--- src/rtl/ultrasound_sweep_ranger.sv ---
// rtl/ultrasound_sweep_ranger.sv - six-angle ultrasound sweep sequencer producing packed r_theta reports
module ultrasound_sweep_ranger #(
    parameter int SETTLE_CYCLES = 13_500_000,
    parameter int TRIG_CYCLES   = 270,
    parameter int UNIT_CYCLES   = 4000,
    parameter int ECHO_TIMEOUT  = 1_000_000
) (
    input  logic        clock,
    input  logic        reset_n,
    input  logic        enable,
    input  logic        echo,
    output logic        trigger,
    output logic [3:0]  angle_index,
    output logic [11:0] r_theta,
    output logic        r_theta_valid,
    output logic        sweep_done,
    output logic        busy
);

    localparam int SW = (SETTLE_CYCLES > 1) ? $clog2(SETTLE_CYCLES) : 1;
    localparam int TW = (TRIG_CYCLES   > 1) ? $clog2(TRIG_CYCLES)   : 1;
    localparam int UW = (UNIT_CYCLES   > 1) ? $clog2(UNIT_CYCLES)   : 1;
    localparam int WW = (ECHO_TIMEOUT  > 1) ? $clog2(ECHO_TIMEOUT)  : 1;

    localparam logic [SW-1:0] SETTLE_LAST = SW'(SETTLE_CYCLES - 1);
    localparam logic [TW-1:0] TRIG_LAST   = TW'(TRIG_CYCLES - 1);
    localparam logic [UW-1:0] UNIT_LAST   = UW'(UNIT_CYCLES - 1);
    localparam logic [WW-1:0] WAIT_LAST   = WW'(ECHO_TIMEOUT - 1);

    typedef enum logic [2:0] {
        IDLE,
        SETTLE,
        TRIGGER,
        WAIT_ECHO,
        MEASURE,
        REPORT
    } state_t;

    state_t state, state_nx;

    logic          echo_m, echo_s;
    logic [SW-1:0] settle_cnt;
    logic [TW-1:0] trig_cnt;
    logic [WW-1:0] wait_cnt;
    logic [UW-1:0] sub_cnt;
    logic [7:0]    r;

    logic settle_end, trig_end, wait_end, unit_end;

    assign settle_end = (settle_cnt == SETTLE_LAST);
    assign trig_end   = (trig_cnt == TRIG_LAST);
    assign wait_end   = (wait_cnt == WAIT_LAST);
    assign unit_end   = (sub_cnt == UNIT_LAST);

    assign trigger = (state == TRIGGER);
    assign busy    = (state != IDLE);

    always_ff @(posedge clock or negedge reset_n) begin
        if (!reset_n) begin
            echo_m <= 1'b0;
            echo_s <= 1'b0;
        end else begin
            echo_m <= echo;
            echo_s <= echo_m;
        end
    end

    always_ff @(posedge clock or negedge reset_n) begin
        if (!reset_n) state <= IDLE;
        else          state <= state_nx;
    end

    always_comb begin
        state_nx = state;
        case (state)
            IDLE:      if (enable) state_nx = SETTLE;
            SETTLE:    if (settle_end && !echo_s) state_nx = TRIGGER;
            TRIGGER:   if (trig_end) state_nx = WAIT_ECHO;
            WAIT_ECHO: begin
                if (echo_s)        state_nx = MEASURE;
                else if (wait_end) state_nx = REPORT;
            end
            MEASURE: begin
                if (!echo_s)                          state_nx = REPORT;
                else if (unit_end && r == 8'd254)     state_nx = REPORT;
            end
            REPORT:    state_nx = enable ? SETTLE : IDLE;
            default:   state_nx = IDLE;
        endcase
    end

    always_ff @(posedge clock or negedge reset_n) begin
        if (!reset_n) begin
            settle_cnt    <= '0;
            trig_cnt      <= '0;
            wait_cnt      <= '0;
            sub_cnt       <= '0;
            r             <= 8'd0;
            angle_index   <= 4'h1;
            r_theta       <= 12'h100;
            r_theta_valid <= 1'b0;
            sweep_done    <= 1'b0;
        end else begin
            r_theta_valid <= 1'b0;
            sweep_done    <= 1'b0;
            case (state)
                IDLE: settle_cnt <= '0;
                SETTLE: begin
                    if (!settle_end) settle_cnt <= settle_cnt + SW'(1);
                    trig_cnt <= '0;
                end
                TRIGGER: begin
                    if (!trig_end) trig_cnt <= trig_cnt + TW'(1);
                    wait_cnt <= '0;
                end
                WAIT_ECHO: begin
                    // The rising-edge cycle is itself a high cycle, so it is pre-counted.
                    if (echo_s) begin
                        sub_cnt <= UW'(1);
                        r       <= 8'd0;
                    end else if (wait_end) begin
                        r <= 8'hFF;
                    end else begin
                        wait_cnt <= wait_cnt + WW'(1);
                    end
                end
                MEASURE: begin
                    if (echo_s) begin
                        if (unit_end) begin
                            sub_cnt <= '0;
                            if (r != 8'hFF) r <= r + 8'd1;
                        end else begin
                            sub_cnt <= sub_cnt + UW'(1);
                        end
                    end
                end
                REPORT: begin
                    r_theta       <= {angle_index, r};
                    r_theta_valid <= 1'b1;
                    sweep_done    <= (angle_index == 4'd6);
                    angle_index   <= (angle_index == 4'd6) ? 4'h1 : angle_index + 4'd1;
                    settle_cnt    <= '0;
                end
                default: ;
            endcase
        end
    end

endmodule

--- config.mk ---
export PLATFORM = ihp-sg13g2
export DESIGN_NAME = ultrasound_sweep_ranger
export DESIGN_NICKNAME = d
export VERILOG_FILES = /design/src/rtl/ultrasound_sweep_ranger.sv
export SDC_FILE = /design/constraint.sdc
export NUM_CORES = 1
export LEC_CHECK = 0
export BUFFER_PORTS_ARGS = -buffer_cell sg13g2_buf_2
export CAP_MARGIN = 5
export CORE_ASPECT_RATIO = 1.5
export CORE_MARGIN = 35
export CORE_UTILIZATION = 49
export CTS_CLUSTER_SIZE = 6
export DETAILED_ROUTE_END_ITERATION = 8
export GPL_TIMING_DRIVEN = 0
export PLACE_DENSITY = 0.66
export SKIP_LAST_GASP = 1
export SLEW_MARGIN = 40
export SYNTH_ARGS = -nofsm -noshare
export SYNTH_HDL_FRONTEND = slang
export SYNTH_SLANG_ARGS = --single-unit
--- constraint.sdc ---
create_clock -name clock -period 3.6 [get_ports clock]
set_input_delay 0 -clock clock [delete_from_list [all_inputs] [get_ports clock]]
set_output_delay 0 -clock clock [all_outputs]
set_load 0.005 [all_outputs]
Word-level counts from Yosys, hierarchy flattened

Cells that the tools add are included.

Register bits: 96
Bits of input ports: 4
Output and inout port bits: 20
Word-level logic and storage cells: 88

Add/subtract/negate cells: 6
Equality and inequality tests: 25
Multiplexer cells: 29
Reductions and logical operators: 16

Operator list:

| operator                                       | number |
|---|---|
| case mux 24 bit (2 select lines)               | 1 |
| 2-to-1 mux 20 bit                              | 2 |
| 2-to-1 mux 8 bit                               | 5 |
| case mux 20 bit (2 select lines)               | 1 |
| 2-to-1 mux 12 bit                              | 3 |
| adder 24 x 1 -> 24 bit (second input constant) | 1 |
| equality test 24 bit (second input constant)   | 1 |
| 2-to-1 mux 24 bit                              | 1 |
| case mux 12 bit (2 select lines)               | 1 |
| 2-to-1 mux 3 bit                               | 7 |
| adder 20 x 1 -> 20 bit (second input constant) | 1 |
| equality test 20 bit (second input constant)   | 1 |
| != test 2 bit (second input constant)          | 10 |
| case mux 3 bit (6 select lines)                | 1 |
| case mux 9 bit (2 select lines)                | 1 |
| case mux 8 bit (2 select lines)                | 1 |
| adder 12 x 1 -> 12 bit (second input constant) | 1 |
| equality test 12 bit (second input constant)   | 1 |
| AND reduction 5 bit                            | 2 |
| adder 9 x 1 -> 9 bit (second input constant)   | 1 |
| equality test 9 bit (second input constant)    | 1 |
| 2-to-1 mux 9 bit                               | 1 |
| adder 8 x 1 -> 8 bit (second input constant)   | 1 |
| equality test 8 bit (second input constant)    | 1 |
| other kinds (18)                               | 29 |

Depth between registers and ports, before layout

Gate-level depths: netlist (run 1).

Word-level depth: 5
Depth in mapped cells: 9
Gate-level depth less buffers: 7

Least setup slack after synthesis (run 1)

Ideal clock, no wire load.

Path type: register -> register
Start point: reg settle_cnt[4]
End point: reg settle_cnt[14]
Setup time: 122 ps
Data arrival time: 1236 ps
Required time: 3478 ps
Path slack: 2242 ps
Stages on the path, launching flop included: 10
Buffers on the path: 3
Clock period less this slack: 1358 ps
Cells stage by stage: dfrbpq_1 -> and4_1 -> buf_1 -> and4_1 -> buf_2 -> and4_1 -> buf_1 -> nand4_1 -> xor2_1 -> nor2_1

Word-level cells in the longest chain between the ends: 3
Elaborated cells between the ends (all ways): 6
Those cells by class: 1 x add/sub; 2 x eq/ne; 2 x mux; 1 x reduce/logical

Ends and longest elaborated chain:

| element                                                                 | line    | RTL |
|---|---|---|
| start, declared                                                         | 42      | `logic [SW-1:0] settle_cnt;` |
| start signal, assigned                                                  | 109     | `if (!settle_end) settle_cnt <= settle_cnt + SW'(1);` |
| adder 24 x 1 -> 24 bit or equality test 24 bit (tied branches)          | 109, 50 |  |
| 2-to-1 mux 24 bit or != test 2 bit (tied branches)                      | -       |  |
| case mux 24 bit (2 select lines) or AND reduction 2 bit (tied branches) | -       |  |

Several ways; a longest one is shown, not always the timed one. The select of a mux whose other input is x is not followed.
A chain may end at the register's enable or synchronous reset.

Final worst setup path (run 1)

Start point: reg sub_cnt[9]
End point: reg r[6]

Word-level cells in the longest chain between the ends: 3

Ends and longest elaborated chain:

| element                              | line | RTL |
|---|---|---|
| start, declared                      | 45   | `logic [UW-1:0] sub_cnt;` |
| start signal, assigned               | 133  | `sub_cnt <= sub_cnt + UW'(1);` |
| equality test 12 bit                 | 53   | `assign unit_end = (sub_cnt == UNIT_LAST);` |
| != test 2 bit (no source line)       | -    |  |
| AND reduction 5 bit (no source line) | -    |  |
| end signal, assigned                 | 131  | `if (r != 8'hFF) r <= r + 8'd1;` |
| end, declared                        | 46   | `logic [7:0] r;` |

Every way passes these cells.

==> results of run 1 <==
## cell usage in the layout, fill, tap and decap left out, types with 2 or more instances in the layout
cell type,instances
a21o_1,15
a21oi_1,28
a221oi_1,3
a22oi_1,10
and2_1,10
and3_1,5
and4_1,11
buf_1,53
buf_16,16
buf_2,31
buf_4,3
buf_8,2
dfrbpq_1,96
dlygate4sd3_1,2
inv_1,31
mux2_1,9
nand2_1,54
nand2b_1,17
nand3_1,25
nand3b_1,4
nand4_1,21
nor2_1,58
nor2b_1,10
nor3_1,20
nor4_1,15
nor4_2,4
o21ai_1,47
or2_1,4
or4_1,2
xnor2_1,21
xor2_1,14
## sequential cells by signal, summed over array words and instances, names as in the netlist
| signal | count |
|---|---|
| sweep_done | 1 |
| echo_m | 1 |
| sub_cnt | 12 |
| wait_cnt | 20 |
| angle_index | 4 |
| r_theta_valid | 1 |
| state | 3 |
| r | 8 |
| trig_cnt | 9 |
| echo_s | 1 |
| r_theta | 12 |
| settle_cnt | 24 |
## worst register-to-register path: stages (launching register included)
cell,delay [ps]
dfrbpq_1,230
nand4_1,130
nor3_1,230
a21oi_2,130
buf_1,160
a221oi_1,250
buf_8,160
buf_1,180
o21ai_1,120
a22oi_1,100
## routing by layer
layer / track usage (%) / part of all wire [%] / wire, µm
Metal2: 13.86 / 55 / 9202
Metal3: 7.641 / 41 / 6836
Metal4: 0.04931 / 4.2 / 702
Metal5: 0 / 0 / 0
## through the flow
step | hold slack, ps | util, % | cells
after floorplan | 32.23 | - | 572
after global placement | 91.79 | 52.08 | 595
after detailed placement | 91.63 | 53.35 | 627
after CTS | 144.1 | 57.63 | 646
after global routing | 147.2 | 57.63 | 646
final | 161.6 | 57.63 | 646
## layout make-up
cell class / instances / area share (%)
Multi-Input combinational cell: 412 / 39.30
Inverter: 31 / 1.604
Timing Repair Buffer: 57 / 4.501
Clock buffer: 17 / 7.122
Sequential cell: 96 / 44.70
Buffer: 33 / 2.776
## logic make-up after synthesis
group | synth area share (%)
compound gates | 11.16
xor+xnor | 5.464
buf+inv | 4.956
flops | 50.58
mux | 1.756
simple gates | 26.09
## worst min path at each step
| stage | end | cells after the start | from |
|---|---|---|---|
| 4_1_cts | echo_m | 2 | echo |
| 3_3_place_gp | echo_m | 1 | echo |
| 6_report | echo_m | 2 | echo |
| 2_1_floorplan | echo_m | 0 | echo |
| 5_1_grt | echo_m | 2 | echo |
| 3_5_place_dp | echo_m | 1 | echo |
## power breakdown
group          switching [µW]  internal (µW)
clock network             310            665
logic                     139            107
registers                65.8           1600
total                     515           2370
==> results.toml, run 1 <==
[run_status]
status = "finished with violations"
violations = "max-fanout violations"

[floorplan]
placementRows = 43
die_x_um = 182.5
die_y_um = 238.7
initial_core_util_pct = 50.93
taps = 0
core_um2 = 18260
ios = 24
die_area_um2 = 43560

[logic_synthesis]
syn_area_um2 = 9299
synth_flop_cell = "dfrbpq_1"
synth_cell_types = 34
syn_area_per_cell_um2 = 16.26
synth_area_leader_cell = "dfrbpq_1"
post-synth-top-area-fraction_pct = 50.58
synth-seq-cells = 96
synth_nets = 576
netlist_top_cells_count = "96 x dfrbpq_1, 58 x nor2_1, 54 x nand2_1"
yosys_warnings = 1
synth_seq_area_share_pct = 50.58
ys_top_cells_by_area = "dfrbpq_1 51%, o21ai_1 4.6%, nor2_1 4.5%, nand2_1 4.2%, xnor2_1 3.3%"
syn_inst = 572
synth_most_common_cell = "dfrbpq_1"

[grt]
antenna_found_initial = 0
overflow = 0
grt_pass1_wl_mm = 27.14
grt_usage_pct = 5.230
first_global_vias = 4295
grt_start_max_net_pins = 17

[job]
maxCapViolations = 0

[cts]
cts_setup_buffers = 0
cts_sinks = 96
cts_buffer_depth = 2
clk_pin_slew_ps = 30
cts_tree = "done"
clk_latency_ps = 300
cts_root_buf = "buf_8"
ctsResizeCount = 0
cts_hold_buf = 2
h-tree-depth = 4
cts_inserted_buffers = 17

[worst_setup_path]
critPathBufInv = 3
crit_fanout = 8
critical_path_required_ps = 3770
startpoint = "sub_cnt[9]"
critPathArrivalTime_ps = 1980
path_depth = 9
r2r_end = "r[6]"
worstSetupEndpointType = "register"
critPathLaunchType = "register"
critical_path.max_stage_delay_ps = 250
worstReg2RegStart = "sub_cnt[9]"
critPathSlowestCell = "a221oi_1"
cp_top_family = "compound AO/OA/AOI/OAI gates"
rrSetupSlack_ps = 1780
crit_type = "register to register"
ff2ff_path_depth = 9
crit_top_cell = "buf_1"
crit_chain = "nand4_1 > nor3_1 > a21oi_2 > buf_1 > a221oi_1 > buf_8 > buf_1 > o21ai_1 > a22oi_1"
critical_path.endpoint = "r[6]"

[drt]
drtAntennaViolNets = 0
drt_iter0_markers = 216
vias = 4287
wirelength_mm = 16.74
drc = 0
vias_per_cell = 6.636
wl_per_cell_um = 25.92
dr.pass1.iters = 4

[sta]
setup_slack_ps = 1784
setup_tns_ps = 0
max_slew_margin_pct = 81.10
finalCriticalPeriod_ps = 1816
report.final.slew_viol_count = 0
hold_viol_final = 0
max_freq_ghz = 0.5506
drv_fanout = 1
setup_violations = 0
rsz0062_at_grt = "no"
post-route-period-util_pct = 50.45
worstMarginPinSlew_ps = 473.9
worst_clock_skew_ps = 7.281

[place]
gp_congestion = 0.4833
dp_hpwl_mm = 12.70
io_buffer_count = 23
place_area_um2 = 9740
preCtsSetupSlack_ps = 1798

[layout]
area_growth_pct = 13.15
nFillCells = 966
seqCellArea_um2 = 4703
design_area_um2 = 10520
drive_gt1_share_pct = 9.288
multiInputGateArea_um2 = 4135
diodes = 0
nNetsFinal = 652

[power]
powerDensity_nw_per_um2 = 274.6
power_leakage_uw = 0.5431
ir_drop_uv = 2436
fin_total_pwr_uw = 2889

[worst_hold_path]
hp-class = "primary input to register"
No activity file was read; power rests on OpenSTA's default activity.
==> inputs of run 2 (changes only) <==
--- a/config.mk
+++ b/config.mk
@@ -5,6 +5,7 @@
 export SDC_FILE = /design/constraint.sdc
 export NUM_CORES = 1
 export LEC_CHECK = 0
+export ABC_AREA = 1
 export BUFFER_PORTS_ARGS = -buffer_cell sg13g2_buf_2
 export CAP_MARGIN = 5
 export CORE_ASPECT_RATIO = 1.5
@@ -13,7 +14,7 @@
 export CTS_CLUSTER_SIZE = 6
 export DETAILED_ROUTE_END_ITERATION = 8
 export GPL_TIMING_DRIVEN = 0
-export PLACE_DENSITY = 0.66
+export PLACE_DENSITY = 0.69
 export SKIP_LAST_GASP = 1
 export SLEW_MARGIN = 40
 export SYNTH_ARGS = -nofsm -noshare
==> constraint.sdc (replaced) <==
create_clock -name clock -period 1.6 [get_ports clock]
set_input_delay 0 -clock clock [delete_from_list [all_inputs] [get_ports clock]]
set_output_delay 0 -clock clock [all_outputs]
set_load 0.005 [all_outputs]
==> run 2 against run 1 <==
The run ends with max-fanout violations, negative setup slack unresolved. Synthesized cell count fell by 2.3%. Clock skew fell by 2.3 ps. Worst setup slack got worse by 1800 ps. First-iteration DRC count fell by 13%. Die area fell by 5.6%. Register-to-register slack got worse by 1800 ps. Worst hold slack got worse by 93 ps. Critical path depth rose by 5. Final cell count rose by 4.2%. Sequential power rose by 140%.
==> results.toml, run 2 <==
[sta]
report.final.slew_viol_count = 0
finalCriticalPeriod_ps = 1628
setup_violations = 2
worstMarginPinSlew_ps = 369.9
rsz0062_at_grt = "yes"
hold_viol_final = 0
worst_clock_skew_ps = 4.958
post-route-period-util_pct = 101.7
max_freq_ghz = 0.6143
setup_slack_ps = -27.76
drv_fanout = 1
setup_tns_ps = -34.29
max_slew_margin_pct = 85.25

[logic_synthesis]
syn_area_per_cell_um2 = 15.23
syn_area_um2 = 8513
netlist_top_cells_count = "96 x dfrbpq_1, 88 x inv_1, 86 x nor2_1"
yosys_warnings = 1
ys_top_cells_by_area = "dfrbpq_1 55%, nor2_1 7.3%, inv_1 5.6%, o21ai_1 4.9%, a21oi_1 4.6%"
synth_nets = 563
syn_inst = 559
synth_seq_area_share_pct = 55.25
synth_cell_types = 28
synth_most_common_cell = "dfrbpq_1"
synth_area_leader_cell = "dfrbpq_1"
synth-seq-cells = 96
synth_flop_cell = "dfrbpq_1"
post-synth-top-area-fraction_pct = 55.25

[cts]
cts_inserted_buffers = 17
cts_root_buf = "buf_8"
cts_tree = "done"
clk_pin_slew_ps = 30
h-tree-depth = 4
cts_sinks = 96
cts_buffer_depth = 2
clk_latency_ps = 300

[worst_setup_path]
critPathLaunchType = "register"
critPathSlowestCell = "dfrbpq_2"
critical_path.max_stage_delay_ps = 190
r2r_end = "settle_cnt[23]"
crit_chain = "nand2_2 > nor2_2 > nand4_1 > buf_1 > nor3_2 > nand4_1 > nor3_2 > nand3_1 > buf_1 > nor2_2 > nand3_1 > nand2_2 > nand2_2 > nor2b_2"
critPathBufInv = 2
worstSetupEndpointType = "register"
ff2ff_path_depth = 14
crit_top_cell = "nand2_2"
crit_fanout = 3
rrSetupSlack_ps = -30
worstReg2RegStart = "settle_cnt[1]"
cp_top_family = "simple AND/OR/NAND/NOR gates"
critPathArrivalTime_ps = 1810
crit_type = "register to register"
critical_path_required_ps = 1780

[floorplan]
core_um2 = 16660
die_y_um = 231.4
placementRows = 41
die_area_um2 = 41110
initial_core_util_pct = 51.09
taps = 0
die_x_um = 177.6
ios = 24

[layout]
nFillCells = 840
reg_top3 = "settle_cnt: 24 flops, wait_cnt: 20 flops"
final_cell_mix = "93 x dfrbpq_1, 84 x inv_1, 75 x nor2_1"
area_growth_pct = 20.67
diodes = 0
nNetsFinal = 679
largest-register = "settle_cnt"
largest_reg_flops = 24
final_common_cell = "dfrbpq_1"
drive_gt1_share_pct = 15.90

[drt]
dr.pass1.iters = 4
vias_per_cell = 6.290
drt_iter0_markers = 189
wl_per_cell_um = 23.51
drc = 0
drtAntennaViolNets = 0
wirelength_mm = 15.83
vias = 4233

[run_status]
violations = "max-fanout violations, negative setup slack"
status = "finished with violations"

[worst_hold_path]
hp-class = "primary input to register"
worstHoldStart = "enable"
holdPathEnd = "state[0]"
min_path_cells = 4

[place]
io_buffer_count = 23
preCtsSetupSlack_ps = -328.4
dp_hpwl_mm = 11.17
gp_congestion = 0.5121

[power]
powerDensity_nw_per_um2 = 798.0
fin_total_pwr_uw = 8198
ir_drop_uv = 16300
power_leakage_uw = 0.4636

[grt]
overflow = 0
grt_usage_pct = 5.121
first_global_vias = 3993
antenna_found_initial = 0
grt_pass1_wl_mm = 24.63
grt_start_max_net_pins = 17

[job]
maxCapViolations = 0
run 2: changes by cell type after synthesis, moves of 13 or more:
cell,before,now
xnor2_1,21,3
nor3_1,20,36
xor2_1,14,0
a21oi_1,28,43
inv_1,31,88
nor2_1,58,86
nand2b_1,17,4
run 2: cell type report:
type / count / area, µm² / share of cell area [%]
multi-input combinational: 360 / 3373 / 32.83
sequential: 96 / 4708 / 45.83
timing repair buffer: 97 / 821.9 / 8.001
inverter: 90 / 508.0 / 4.945
buffer: 13 / 112.5 / 1.095
clock buffer: 17 / 749.3 / 7.294
run 2: worst max path at each step:
stage                              from        endpoint  slack (ps)  cells past startpoint
final                     settle_cnt[1]  settle_cnt[23]         -30                     14
after global routing      settle_cnt[1]  settle_cnt[23]        -170                     14
after CTS                 settle_cnt[0]  settle_cnt[23]         -30                     13
after detailed placement       state[1]    wait_cnt[19]        -330                     15
after global placement    settle_cnt[0]  settle_cnt[23]        -150                     12
after floorplan           settle_cnt[0]  settle_cnt[23]         140                     12
run 2: where the power goes:
| part | internal [µW] | switching [µW] | total [µW] |
|---|---|---|---|
| combinational | 726 | 1200 | 1930 |
| sequential | 3910 | 166 | 4080 |
| clock | 1500 | 696 | 2190 |
| total | 6130 | 2070 | 8200 |
run 2: logic make-up after synthesis:
logic type / Yosys count / share of synthesized area, %
AOI/OAI and AO/OA: 106 / 11.87
and+or+nand+nor: 251 / 25.28
xor gates and xnor gates: 3 / 0.5115
buffers and inverters: 103 / 7.098
DFF: 96 / 55.25
run 2: worst reg2reg max path: stages (launching register included):
cell and delay [ps]:
dfrbpq_2 190, nand2_2 60, nor2_2 80, nand4_1 130
buf_1 110, nor3_2 90, nand4_1 140, nor3_2 120
nand3_1 140, buf_1 110, nor2_2 60, nand3_1 120
nand2_2 60, nand2_2 50, nor2b_2 40
run 2: through the flow:
step | cell area, µm² | utilization (%) | hold WS [ps] | std cells
6_report | 10270 | 61.65 | 68.39 | 673
5_1_grt | 10270 | 61.65 | 46.24 | 673
3_3_place_gp | 8722 | 52.34 | 92.82 | 582
3_5_place_dp | 8911 | 53.47 | 92.54 | 608
2_1_floorplan | 8513 | - | 32.23 | 559
4_1_cts | 9961 | 59.78 | 41.62 | 659
run 2: per-layer routing:
layer / vias to the layer above / wire length, µm / global-route usage (%)
Metal3: 153 / 6321 / 7.286
Metal5: - / 0 / 0
Metal4: 0 / 944 / 0.1054
Metal2: 1920 / 8559 / 13.72
Metal1: 2160 / - / -
run 2: what timing repair did:
item / 4_1_cts / 5_1_grt
endpoints found under the hold margin: 1 / 0
pin swaps: 12 / 25
setup endpoints to repair: 38 / 47
gates resized for setup: 13 / 42
setup buffers: 33 / 19
hold buffers: 1 / 0
cloned: 0 / 0
==> inputs of run 3 (changes only) <==
--- a/config.mk
+++ b/config.mk
@@ -15,6 +15,7 @@
 export DETAILED_ROUTE_END_ITERATION = 8
 export GPL_TIMING_DRIVEN = 0
 export PLACE_DENSITY = 0.69
+export SKIP_CTS_REPAIR_TIMING = 1
 export SKIP_LAST_GASP = 1
 export SLEW_MARGIN = 40
 export SYNTH_ARGS = -nofsm -noshare
==> run 3 against run 2 <==
Sequential cell count did not move. Clock skew increased by 1.1 ps. Critical endpoint unchanged. Global-route usage decreased by 0.23 points. Critical path depth down 1. Largest cell class unchanged. The run still ends with max-fanout violations, negative setup slack unresolved. Register-to-register slack got worse by 30 ps. Highest routed layer unchanged. Worst hold slack got worse by 10 ps.
==> results.toml, run 3 (synthesized netlist as in run 2, its figures left out) <==
[run_status]
status = "finished with violations"
violations = "max-fanout violations, negative setup slack"

[cts]
cts_buffer_depth = 2
cts_tree = "done"
clk_pin_slew_ps = 30
cts_sinks = 96
cts_root_buf = "buf_8"
h-tree-depth = 4
cts_inserted_buffers = 17
clk_latency_ps = 300

[layout]
drive_gt1_share_pct = 14.31
area_growth_pct = 17.80
largest-register = "settle_cnt"
nFillCells = 850
final_common_cell = "dfrbpq_1"
seqCellArea_um2 = 4708
multiInputGateArea_um2 = 3313
nNetsFinal = 656
final_cells = 650
largest_reg_flops = 24
utilization_pct = 60.18
final_cell_mix = "93 x dfrbpq_1, 84 x inv_1, 77 x nor2_1"
reg_top3 = "settle_cnt: 24 flops, wait_cnt: 20 flops"
diodes = 0

[grt]
metal4_usage_pct = 0
grt_pass1_wl_mm = 23.57
overflow = 0
first_global_vias = 3858
grt_start_max_net_pins = 17
grt.busiest_layer = "Metal2"
grt_usage_pct = 4.892
grt_util_metal2_pct = 12.89
antenna_found_initial = 0
grt_util_metal3_pct = 7.218

[sta]
rsz0062_at_grt = "yes"
max_slew_margin_pct = 85.21
setup_tns_ps = -204.5
drv_fanout = 1
worst_clock_skew_ps = 6.090
hold_viol_final = 0
finalCriticalPeriod_ps = 1662
setup_violations = 5
setup_slack_ps = -61.64
report.final.slew_viol_count = 0
post-route-period-util_pct = 103.9
worstMarginPinSlew_ps = 370.9
max_freq_ghz = 0.6018

[worst_setup_path]
startpoint = "settle_cnt[0]"
critical_path.max_stage_delay_ps = 190
crit_top_cell = "nand2_2"
crit_fanout = 3
worstReg2RegStart = "settle_cnt[0]"
crit_type = "register to register"
critPathLaunchType = "register"
critPathBufInv = 1
critPathSlowestCell = "dfrbpq_2"
crit_chain = "nand2_2 > nor2_2 > nand4_1 > nor3_2 > nand4_1 > nor3_2 > nand3_1 > buf_4 > nor2_2 > nand3_1 > nand2_2 > nand2_2 > nor2b_2"
cp_top_family = "simple AND/OR/NAND/NOR gates"
critPathArrivalTime_ps = 1840
critical_path_required_ps = 1780
worstSetupEndpointType = "register"

[drt]
vias = 4054
wirelength_mm = 15.07
vias_per_cell = 6.237
drc = 0
drt_iter0_markers = 217
drtAntennaViolNets = 0
dr.pass1.iters = 4
wl_per_cell_um = 23.19

[floorplan]
placementRows = 41
die_area_um2 = 41110
die_x_um = 177.6
die_y_um = 231.4
taps = 0
ios = 24
initial_core_util_pct = 51.09
core_um2 = 16660

[place]
preCtsSetupSlack_ps = -328.4
dp_cells = 608
dp_hpwl_mm = 11.17
gp_congestion = 0.5121
io_buffer_count = 23

[power]
powerDensity_nw_per_um2 = 810.9
power_leakage_uw = 0.4764
ir_drop_uv = 15670
fin_total_pwr_uw = 8131

[worst_hold_path]
worstHoldStart = "enable"
hp-class = "primary input to register"

[job]
maxCapViolations = 0
run 3: cell count changes in the layout (fill, tap and decap cells not counted), moves of 2 or more:
cell | before | now
buf_2 | 31 | 26
nor3_2 | 14 | 9
buf_1 | 72 | 54
nor3_1 | 27 | 32
nor2_2 | 14 | 12
nor2_1 | 75 | 77
run 3: layout make-up:
type | instances | share of cell area (%)
repair buffers | 74 | 6.369
flip-flops and latches | 96 | 46.95
inverters | 90 | 5.066
plain buffers | 13 | 1.104
clock buffers | 17 | 7.472
multi-input cells | 360 | 33.04
run 3: path summary, 6_finish.rpt:
path / endpoint / slack [ps] / depth (start not counted)
setup / recovery: settle_cnt[23] / -60 / 13
hold / removal: state[0] / 60 / 4
setup reg to reg: settle_cnt[23] / -60 / 13
hold reg to reg: echo_s / 200 / 0
max in group asynchronous: r_theta[10] / 850 / 5
min in group asynchronous: wait_cnt[14] / 180 / 3
run 3: worst register-to-register path, stage delays in order, from the launching register on:
cell      delay, ps
dfrbpq_2        190
nand2_2          60
nor2_2           70
nand4_1         180
nor3_2          150
nand4_1         150
nor3_2          170
nand3_1         130
buf_4           100
nor2_2           70
nand3_1         130
nand2_2          50
nand2_2          50
nor2b_2          40
run 3: where the power goes:
| group | total [µW] | internal (µW) | switching, µW |
|---|---|---|---|
| clock | 2190 | 1490 | 692 |
| combinational | 1870 | 691 | 1170 |
| sequential | 4080 | 3910 | 168 |
run 3: per-stage QoR:
stage | area, µm² | hold WS, ps
finish | 10030 | 58.04
global route | 10030 | 43.87
CTS | 9660 | -223.2
detailed placement | 8911 | 92.54
global placement | 8722 | 92.82
floorplan | 8513 | 32.23
run 3: per-layer routing:
metal   vias up  wire length, µm
Metal2     1811             8184
Metal3      127             6125
Metal4        0              763
Metal1     2116                -
Metal5        -                0
